==> src/rtl/mov8_pkg.sv <==
// Shared types for the 8-register move sequencer: FSM states, register index
// type and the named register indices.
package mov8_pkg;

    typedef enum logic [2:0] {
        IDLE,
        SELECT,
        LOAD,
        HOLD,
        DONE
    } state_t;

    typedef logic [2:0] reg_idx_t;

    localparam reg_idx_t REG_A  = 3'd0;
    localparam reg_idx_t REG_B  = 3'd1;
    localparam reg_idx_t REG_C  = 3'd2;
    localparam reg_idx_t REG_D  = 3'd3;
    localparam reg_idx_t REG_M1 = 3'd4;
    localparam reg_idx_t REG_M2 = 3'd5;
    localparam reg_idx_t REG_X  = 3'd6;
    localparam reg_idx_t REG_Y  = 3'd7;

    function automatic logic [7:0] onehot8(input reg_idx_t idx);
        onehot8 = 8'b1 << idx;
    endfunction

endpackage

==> src/rtl/mov8_phase_timer.sv <==
// Loadable down-counter timing each sequencer phase; tc is high while the
// count sits at zero, i.e. in the last cycle of a phase.
module mov8_phase_timer #(
    parameter int CNT_W = 2
) (
    input  logic             clk,
    input  logic             reset,
    input  logic             load,
    input  logic [CNT_W-1:0] load_val,
    output logic             tc
);

    logic [CNT_W-1:0] count;

    always_ff @(posedge clk or posedge reset) begin
        if (reset) begin
            count <= '0;
        end else if (load) begin
            count <= load_val;
        end else if (count != '0) begin
            count <= count - CNT_W'(1);
        end
    end

    assign tc = (count == '0);

endmodule

==> src/rtl/mov8_sequencer.sv <==
// Register-to-register move sequencer: select source, strobe destination load,
// hold select, pulse done. Optional MOV8_SAME_REG_ABORT_EN adds err port.
module mov8_sequencer
    import mov8_pkg::*;
#(
    parameter int SETTLE_CYC = 2,
    parameter int LOAD_CYC   = 2,
    parameter int HOLD_CYC   = 1
) (
    input  logic       clk,
    input  logic       reset,
    input  logic       start,
    input  logic [2:0] src,
    input  logic [2:0] dst,
    output logic [7:0] sel,
    output logic [7:0] ld,
    output logic       busy,
    output logic       done
`ifdef MOV8_SAME_REG_ABORT_EN
    ,
    output logic       err
`endif
);

    localparam int MAX_CYC = (SETTLE_CYC > LOAD_CYC) ?
                             ((SETTLE_CYC > HOLD_CYC) ? SETTLE_CYC : HOLD_CYC) :
                             ((LOAD_CYC > HOLD_CYC) ? LOAD_CYC : HOLD_CYC);
    localparam int CNT_W = $clog2(MAX_CYC + 1);

    // Timer is loaded with length-1 so tc marks the final cycle of the phase.
    localparam logic [CNT_W-1:0] SETTLE_LD = CNT_W'(SETTLE_CYC - 1);
    localparam logic [CNT_W-1:0] LOAD_LD   = CNT_W'(LOAD_CYC - 1);
    localparam logic [CNT_W-1:0] HOLD_LD   = CNT_W'(HOLD_CYC - 1);

    state_t           state, state_nx;
    reg_idx_t         src_q, dst_q;
    logic             accept;
    logic             same_abort;
    logic             tmr_load;
    logic [CNT_W-1:0] tmr_val;
    logic             tc;

`ifdef MOV8_SAME_REG_ABORT_EN
    assign same_abort = (src == dst);
`else
    assign same_abort = 1'b0;
`endif

    mov8_phase_timer #(
        .CNT_W(CNT_W)
    ) u_timer (
        .clk     (clk),
        .reset   (reset),
        .load    (tmr_load),
        .load_val(tmr_val),
        .tc      (tc)
    );

    always_comb begin
        state_nx = state;
        accept   = 1'b0;
        tmr_load = 1'b0;
        tmr_val  = '0;
        case (state)
            IDLE: begin
                if (start && !same_abort) begin
                    accept   = 1'b1;
                    state_nx = SELECT;
                    tmr_load = 1'b1;
                    tmr_val  = SETTLE_LD;
                end
            end
            SELECT: begin
                if (tc) begin
                    state_nx = LOAD;
                    tmr_load = 1'b1;
                    tmr_val  = LOAD_LD;
                end
            end
            LOAD: begin
                if (tc) begin
                    state_nx = HOLD;
                    tmr_load = 1'b1;
                    tmr_val  = HOLD_LD;
                end
            end
            HOLD: begin
                if (tc) begin
                    state_nx = DONE;
                end
            end
            DONE:    state_nx = IDLE;
            default: state_nx = IDLE;
        endcase
    end

    always_ff @(posedge clk or posedge reset) begin
        if (reset) begin
            state <= IDLE;
            src_q <= REG_A;
            dst_q <= REG_A;
        end else begin
            state <= state_nx;
            if (accept) begin
                src_q <= src;
                dst_q <= dst;
            end
        end
    end

`ifdef MOV8_SAME_REG_ABORT_EN
    always_ff @(posedge clk or posedge reset) begin
        if (reset) begin
            err <= 1'b0;
        end else begin
            err <= (state == IDLE) && start && same_abort;
        end
    end
`endif

    // Strobes decode from registered state only, so reset clears them at once.
    assign sel  = (state == SELECT || state == LOAD || state == HOLD) ? onehot8(src_q) : 8'h00;
    assign ld   = (state == LOAD && src_q != dst_q) ? onehot8(dst_q) : 8'h00;
    assign busy = (state != IDLE);
    assign done = (state == DONE);

endmodule

==> config.mk <==
export PLATFORM = asap7
export DESIGN_NAME = mov8_sequencer
export DESIGN_NICKNAME = d
export VERILOG_FILES = /design/src/rtl/mov8_pkg.sv /design/src/rtl/mov8_phase_timer.sv /design/src/rtl/mov8_sequencer.sv
export SDC_FILE = /design/constraint.sdc
export NUM_CORES = 1
export LEC_CHECK = 0
export ABC_AREA = 1
export CORE_UTILIZATION = 38
export CORNER = TC
export DETAILED_ROUTE_END_ITERATION = 8
export DONT_BUFFER_PORTS = 1
export PLACE_DENSITY = 0.64
export SKIP_LAST_GASP = 1
export SLEW_MARGIN = 10
export SYNTH_ARGS = -nofsm -noshare
export SYNTH_HDL_FRONTEND = slang
export SYNTH_SLANG_ARGS = --single-unit
==> constraint.sdc <==
# times in ps, capacitances in fF
create_clock -name clk -period 280 [get_ports clk]
set_input_delay 28 -clock clk [delete_from_list [all_inputs] [get_ports clk]]
set_output_delay 28 -clock clk [all_outputs]
set_load 3 [all_outputs]
==> results.md, run 1 <==
- Main combinational cell family by area after synthesis: simple AND/OR/NAND/NOR gates
- Largest net degree at the start of global routing: 15
- Count of nets after finishing: 117
- Clock input transition at the sequential cells of the worst setup and hold paths: 21 ps
- Via count of the first global-routing pass: 739
- Total detailed-routing wirelength: 185 microns
- Clock insertion delay at the later pin of the skew report: 40 ps
- Share of final-layout standard cells stronger than drive strength 1: 23.4%
- Number of endpoints with negative hold slack in the final report: 0
- Max-Slew Margin vs Limit: 71.8%
- Via total after detailed routing: 770
- Placed wire-length estimate: 159 microns
- Number of max-cap violations: 0
- Register area: 4.17 sq um
- Total Routing Usage GR: 4.00%
- Distinct cell type count of the synthesized netlist: 25
- Share of the synthesized area in the top cell type: 34.3%
- Worst setup path category: register to output port
- DRC violations left: 0
- Growth of design area from synthesis to finish: 15.8%
- Final-layout setup total negative slack: 0 ps
- Most used flip-flop cell after synthesis: DFFASRHQNx1
- Number of buffers inserted during clock tree synthesis: 3
- Cell types with the highest counts after synthesis: 11 x AND3x1, 11 x DFFASRHQNx1, 11 x INVx1
- Routed wire length per instance: 1.26 microns
- Post-synthesis compound-gate area fraction: 13.3%
- Least-Margin Pin Slew: 90.3 ps
- Count of pins over their slew limit: 0
- Floorplan die area: 58.6 sq um
- Summed instance area of the synthesized netlist: 12.1 sq um
- Global placement routability congestion: 0.457
- Largest area contributor in the netlist: DFFASRHQNx1
- Layout filler cell count: 171
- Number of standard cells after synthesis: 88
- Min Tclk post-route: 267 ps
- Clock tree skew after final layout: 2.81 ps
- Mean post-synth cell area: 0.138 sq um
- Finish-stage setup viols: 0
- Cell row count: 20
- Critical path endpoint category: output port
- Arrival time of data at the critical path endpoint: 239 ps
- Yosys warns: 1
- Largest cells by area after synthesis: DFFASRHQNx1 34%, NOR3x1 11%, AND3x1 7.9%, AOI21x1 6.7%, NAND2x1 5.0%
- Cell-by-cell listing of the critical path: INVx1, AO21x1, NOR2x1, AND3x1
- Total area of multi-input combinational cells: 6.43 sq um
- Clock tree from TritonCTS: done
- H-tree level count: 1
- Areal power density over the cells: 24100 nW/um^2
- Run status: finished, final reports clean
- Initial core utilization: 40.0%
- Die span in y: 7.65 microns
- Post-layout worst setup margin: 13.2 ps
- Maximum clock rate: 3.75 GHz
- Starting DRT DRC Count: 7
- Detail-routed via count per cell: 5.24
- Buffer cell driving the clock tree root: BUFx2
- Maximum clock insertion buffer count: 2
- Async set-reset flop share out of synthesis: 100%
- Global-route wire length before repair: 303 microns
- RSZ-0062 raised after global routing: no
- Number of instances resized during post-cts repair: 0
- Antenna diodes: 0
- Worst ir drop on vdd: 0.0101 V
- Antenna-violating nets left: 0
- Clock sink count: 11
- Share of the synthesized netlist area taken by xor and xnor gates: 4.20%
- Crit path max fanout: 5
- Static leakage: 8.24 nW
- Kind of start point of the critical path: register
- Period Utilization, post-route: 95.3%
- CP max stage delay: 78 ps
- Pre-antenna DRT Iters: 2
- Global route overflow: 0
- Horiz. Die Dim: 7.65 microns
- Required time of the critical path: 252 ps
- Post-synthesis register bit count: 11
- Simple-gate share of the synthesized area: 35.4%
- Proportion of synthesized chip area in sequential cells: 34.3%
- Area of the core: 30.3 sq um
- I/O pin cnt: 27
- Slowest cell on the critical path: DFFASRHQNx1
- Count of input and output buffers: 0
- Pre-CTS setup slack: 34.2 ps
- Worst hold path type: primary input to async pin
- Adder-cell share of the synthesized area: 0%
-- worst paths after layout --
kind / start / cells after the start / slack [ps] / to
worst max-delay path: state[2] / 4 / 13 / sel[4]
worst min register to register: u_timer.count[0] / 2 / 68 / u_timer.count[0]
min in group clk: src[0] / 3 / 6 / src_q[0]
worst min-delay path: reset / 2 / 5 / src_q[0]
worst max register to register: state[0] / 5 / 53 / dst_q[0]
max in group asynchronous: reset / 2 / 253 / state[1]
-- logic make-up after synthesis --
logic type / after synthesis
AO/OA/AOI/OAI: 14
other: 1
buffers and inverters: 19
flip-flops: 11
XOR/XNOR: 3
AND/OR/NAND/NOR: 40
-- worst max-delay path, delay by kind of cell (launching register included) --
family / cells / cell delay, ps
AO/OA/AOI/OAI: 1 / 36
buffers and inverters: 1 / 19
flip-flops: 1 / 78
AND/OR/NAND/NOR: 2 / 65
-- placed cells by master (no fill, tap or decap), types with 2 or more instances in the layout --
cell type / n
BUFx2: 12
INVx1: 11
AND3x1: 11
DFFASRHQNx1: 11
TIEHIx1: 11
NOR3x1: 8
AOI21x1: 7
NAND2x1: 7
NOR2x1: 6
OAI21x1: 3
BUFx3: 3
OR3x1: 2
NOR2x2: 2
XNOR2x1: 2
-- layer usage --
layer | GRT usage, % | up-vias | routed length, microns
M1 | - | 306 | -
M2 | 8.94 | 398 | 72
M3 | 7.29 | 48 | 87
M4 | 1.27 | 18 | 15
M5 | 2.24 | 0 | 10
M6 | 0 | 0 | 0
M7 | 0 | - | 0
-- repair_timing --
item	4_1_cts	5_1_grt
hold buffers	8	0
setup buffers	1	0
hold endpoints to repair	18	0
endpoints found under the setup margin	8	0
-- registers in the layout, summed over array words and instances, names as in the netlist --
signal	cells
dst_q	3
src_q	3
state	3
u_timer.count	2
-- through the flow --
stage          std cells  hold slack [ps]  cell area, sq um  power [mW]  util, %
6_report             147             5.20              14.1       0.339     46.4
5_1_grt              147             4.18              14.1       0.354     46.4
4_1_cts              147             5.29              14.1       0.341     46.4
3_5_place_dp         134             32.1              13.0       0.305     43.0
3_3_place_gp         134             31.9              13.0       0.302     43.0
2_1_floorplan         98             29.6              12.6       0.312        -
-- power by group --
| part | switching [mW] | total [mW] | leakage (nW) | internal [mW] |
|---|---|---|---|---|
| Clock | 0.0148 | 0.0293 | 0.273 | 0.0145 |
| Combinational | 0.125 | 0.202 | 6.03 | 0.0770 |
| Sequential | 0.0336 | 0.108 | 1.94 | 0.0744 |
| Total | 0.173 | 0.339 | 8.24 | 0.166 |
-- cell type report --
type                       count  area share, %
tie                           11           3.42
multi-input combinational     57           45.7
inverter                      12           3.83
timing repair buffer          12           7.05
sequential                    11           29.6
tap                           40           8.29
clock buffer                   4           2.07
(Power assumes the default switching activity.)
==> inputs of run 2 (changes only) <==
Settings changed: HOLD_SLACK_MARGIN from default to 8.0, SKIP_CTS_REPAIR_TIMING from default to 1.
==> run 2 against run 1 <==
Sequential share of layout area shrank 1.2 points. Setup slack gained 0.22 ps. Via count is 3.2% higher. Largest cell class unchanged. Combinational power is 4% higher. Clock skew fell by 0.42 ps. Highest routed layer unchanged. Cell count rose by 5.4%. Fmax barely moved. Sequential power is essentially flat. Largest power group unchanged. Non-clock buffer count rose by 8. Total power up 2.6%. Worst hold slack improved by 4.4 ps. Design area increased by 4.1%.
==> results.md, run 2 (synthesized netlist as in run 1, its figures left out) <==
- Cell-by-cell listing of the critical path: INVx1, AO21x1, NOR2x1, AND3x1
- M3 WL: 93 microns
- Count of input and output buffers: 0
- CP max stage delay: 78 ps
- Period Utilization, post-route: 95.2%
- Maximum clock rate: 3.75 GHz
- Total detailed-routing wirelength: 194 microns
- Kind of start point of the critical path: register
- Cell row count: 20
- Sequential share of power: 31.1%
- Area of the core: 30.3 sq um
- Floorplan die area: 58.6 sq um
- Worst setup path category: register to output port
- Global placement routability congestion: 0.457
- Minimum hold slack: 9.63 ps
- Clock power frac: 8.4%
- Worst ir drop on vdd: 0.0102 V
- Required time of the critical path: 252 ps
- M4 routed WL: 14 microns
- Count of pins over their slew limit: 0
- Global-route wire length before repair: 298 microns
- Biggest registers after layout: dst_q x3, src_q x3, state x3
- Clock sink count: 11
- Areal power density over the cells: 23700 nW/um^2
- Buffer cell driving the clock tree root: BUFx2
- Wire length on M2: 75 microns
- Static leakage: 9.07 nW
- Antenna diodes: 0
- Number of buffers inserted during clock tree synthesis: 3
- H-tree level count: 1
- Min Tclk post-route: 267 ps
- Number of max-cap violations: 0
- Maximum clock insertion buffer count: 2
- Final total power: 0.348 mW
- Growth of design area from synthesis to finish: 20.6%
- Clock tree from TritonCTS: done
- Number of endpoints with negative hold slack in the final report: 0
- Worst hold path type: primary input to async pin
- Share of final-layout standard cells stronger than drive strength 1: 28.7%
- Global route overflow: 0
- M3 Use GR: 6.86%
- Die span in y: 7.65 microns
- Run status: finished, final reports clean
- Routed wire length per instance: 1.25 microns
- Starting DRT DRC Count: 16
- Arrival time of data at the critical path endpoint: 239 ps
- Via count of the first global-routing pass: 702
- Global-route layer with the greatest usage: M2
- Clock insertion delay at the later pin of the skew report: 39 ps
- Total Routing Usage GR: 3.97%
- Initial core utilization: 40.0%
- Crit path max fanout: 5
- Finish-stage setup viols: 0
- Via total after detailed routing: 795
- RSZ-0062 raised after global routing: no
- Switching power share of the total: 50.5%
- Clock input transition at the sequential cells of the worst setup and hold paths: 20 ps
- Horiz. Die Dim: 7.65 microns
- Most frequent standard cell in the layout excluding fill and tap cells: BUFx2
- Least-Margin Pin Slew: 66.5 ps
- Slowest cell on the critical path: DFFASRHQNx1
- Largest net degree at the start of global routing: 15
- Internal Dissipation: 0.172 mW
- Combinational group share of total power: 60.6%
- GR Util M2: 8.75%
- Most frequent cells in the layout: 20 x BUFx2, 11 x INVx1, 11 x AND3x1, 11 x DFFASRHQNx1, 11 x TIEHIx1
- DRC violations left: 0
- Pre-antenna DRT Iters: 2
- Placed wire-length estimate: 159 microns
- Antenna-violating nets left: 0
- Count of nets after finishing: 125
- Detail-routed via count per cell: 5.13
- I/O pin cnt: 27
- Clock tree skew after final layout: 2.39 ps
- Switching component of the power: 0.176 mW
- Max-Slew Margin vs Limit: 79.2%
- M4 GRT Util: 1.27%
- Critical path endpoint category: output port
-- run 2: cell count changes in the layout (fill, tap and decap cells not counted) --
| cell | delta |
|---|---|
| BUFx2 | +8 |
-- run 2: layer usage --
metal	vias up	share of wire (%)
M2	413	39
M1	322	-
M3	42	48
M7	-	0
M6	0	0
M5	0	5.2
M4	18	7.2
-- run 2: cell type report --
type	count	area [sq um]
inverter	12	0.539
tap	40	1.17
timing repair buffer	20	1.57
multi-input combinational	57	6.43
sequential	11	4.17
tie	11	0.481
fill	174	15.7
clock buffer	4	0.292
-- run 2: critical path: cells and delay by family, from the launching register on --
family,cells,cell delay (ps)
flops,1,78
simple gates,2,65
buf+inv,1,20
compound gates,1,36
-- run 2: metrics by stage --
step / TNS, ps / utilization, % / area, sq um / instances / worst slack [ps]
2_1_floorplan: 0 / - / 12.6 / 98 / 69.9
3_3_place_gp: 0 / 43.0 / 13.0 / 134 / 37.8
3_5_place_dp: 0 / 43.0 / 13.0 / 134 / 34.2
4_1_cts: -90.9 / 44.0 / 13.3 / 138 / -12.0
5_1_grt: 0 / 48.3 / 14.7 / 155 / 3.20
6_report: 0 / 48.3 / 14.7 / 155 / 13.4
-- run 2: path summary, 6_finish.rpt --
check | cells after the start | startpoint | end | slack [ps]
max in group asynchronous | 3 | reset | state[0] | 253
setup / recovery | 4 | state[2] | sel[4] | 13
hold / removal | 3 | reset | src_q[0] | 10
min in group clk | 4 | dst[0] | dst_q[0] | 21
hold reg to reg | 2 | u_timer.count[0] | u_timer.count[0] | 68
setup reg to reg | 6 | state[0] | dst_q[2] | 39
-- run 2: power by group through the flow --
stage	clock network [mW]	registers, mW	logic [mW]
6_report	0.0291	0.108	0.211
3_3_place_gp	0	0.109	0.193
2_1_floorplan	0	0.100	0.212
5_1_grt	0.0315	0.111	0.221
3_5_place_dp	0	0.110	0.195
4_1_cts	0.0297	0.108	0.195
==> inputs of run 3 (changes only) <==
Settings changed: RECOVER_POWER from default to 100.
==> run 3 against run 2 <==
Wire length unchanged. Highest routed layer unchanged. Clock skew unchanged. Via count unchanged. Flip-flop and latch count unchanged. Sequential power about the same. Critical path type unchanged. Design area about the same. Worst hold slack unchanged. Utilization about the same. Fmax unchanged. Cell count unchanged. Largest power group unchanged.
==> results.md, run 3 (synthesized netlist as in run 1, its figures left out) <==
- Initial core utilization: 40.0%
- H-tree level count: 1
- Area of the core: 30.3 sq um
- Buffer cell driving the clock tree root: BUFx2
- Number of max-cap violations: 0
- Cell row count: 20
- Max-Slew Margin vs Limit: 73.4%
- Global route overflow: 0
- Clock tree from TritonCTS: done
- Period Utilization, post-route: 95.2%
- Min Tclk post-route: 267 ps
- Total Routing Usage GR: 3.97%
- Global placement routability congestion: 0.457
- Count of nets after finishing: 125
- RSZ-0062 raised after global routing: no
- Starting DRT DRC Count: 16
- Final total power: 0.347 mW
- Worst R2R Path Depth: 6
- Least-Margin Pin Slew: 85.0 ps
- Antenna diodes: 0
- Total instance count after detailed placement: 134
- Detail-routed via count per cell: 5.13
- Non-filler instance count after layout: 155
- Via total after detailed routing: 795
- Count of input and output buffers: 0
- Growth of design area from synthesis to finish: 20.5%
- Largest net degree at the start of global routing: 15
- DRC violations left: 0
- Floorplan die area: 58.6 sq um
- Antenna-violating nets left: 0
- Routed wire length per instance: 1.25 microns
- Maximum clock rate: 3.75 GHz
- Final Util: 48.3%
- Pre-antenna DRT Iters: 2
- Via count of the first global-routing pass: 702
- Horiz. Die Dim: 7.65 microns
- Most frequent cells in the layout: 21 x BUFx2, 11 x INVx1, 11 x AND3x1, 11 x DFFASRHQNx1, 11 x TIEHIx1
- Finish-stage setup viols: 0
- Post-Place Cell Area: 13.0 sq um
- Area of all placed cells without fillers: 14.6 sq um
- Static leakage: 9.02 nW
- Total detailed-routing wirelength: 194 microns
- Global-route wire length before repair: 298 microns
- Kind of start point of the critical path: register
- Biggest registers after layout: dst_q x3, src_q x3, state x3
- Number of endpoints with negative hold slack in the final report: 0
- Share of final-layout standard cells stronger than drive strength 1: 28.7%
- Worst setup path category: register to output port
- Arrival time of data at the critical path endpoint: 239 ps
- Final-layout setup total negative slack: 0 ps
- Placed wire-length estimate: 159 microns
- I/O pin cnt: 27
- Die span in y: 7.65 microns
- Number of buffers inserted during clock tree synthesis: 3
- Clock input transition at the sequential cells of the worst setup and hold paths: 20 ps
- Worst ir drop on vdd: 0.0102 V
- Crit path max fanout: 5
- Critical path endpoint category: output port
- Worst hold path type: primary input to async pin
- Most frequent standard cell in the layout excluding fill and tap cells: BUFx2
- Run status: finished, final reports clean
- Clock sink count: 11
- Layout filler cell count: 175
- Count of pins over their slew limit: 0
- Maximum clock insertion buffer count: 2
- Required time of the critical path: 252 ps
- Areal power density over the cells: 23700 nW/um^2
- Clock tree skew after final layout: 2.39 ps
- Clock insertion delay at the later pin of the skew report: 39 ps
==> run 3: area by class of cell <==
cell class / count / area [sq um] / share of cell area [%]
Inverter: 12 / 0.539 / 3.69
Tie cell: 11 / 0.481 / 3.29
Timing Repair Buffer: 20 / 1.56 / 10.7
Clock buffer: 4 / 0.292 / 1.99
Sequential cell: 11 / 4.17 / 28.5
Multi-Input combinational cell: 57 / 6.43 / 43.9
Tap cell: 40 / 1.17 / 7.97
==> run 3: per-stage QoR <==
stage / hold WS, ps / setup WS [ps]
floorplan: 29.6 / 69.9
global placement: 31.9 / 37.8
detailed placement: 32.1 / 34.2
CTS: -14.4 / -12.0
global route: 9.27 / 3.20
finish: 9.63 / 13.4
==> run 3: worst paths after layout <==
path / startpoint / end / slack [ps]
worst min register to register: u_timer.count[0] / u_timer.count[0] / 68
worst max-delay path: state[2] / sel[4] / 13
worst min-delay path: reset / src_q[0] / 10
min in group clk: dst[0] / dst_q[0] / 21
worst max register to register: state[0] / dst_q[2] / 23
max in group asynchronous: reset / state[0] / 253
==> run 3: where the power goes <==
part           switching, mW  internal, mW
logic                  0.127        0.0828
clock network         0.0147        0.0144
registers             0.0336        0.0744
total                  0.176         0.172
==> run 3: worst max-delay path, cell delays in order, from the launching register on <==
cell	delay, ps
DFFASRHQNx1	78
INVx1	20
AO21x1	36
NOR2x1	24
AND3x1	41
==> run 3: routing by layer <==
metal  routed length [microns]  GRT usage (%)  share of wire [%]  vias to the layer above
M1                           -              -                  -                      322
M2                          75           8.75                 39                      413
M3                          93           6.86                 48                       42
M4                          14           1.27                7.2                       18
M5                          10           2.89                5.2                        0
M6                           0              0                  0                        0
M7                           0              0                  0                        -
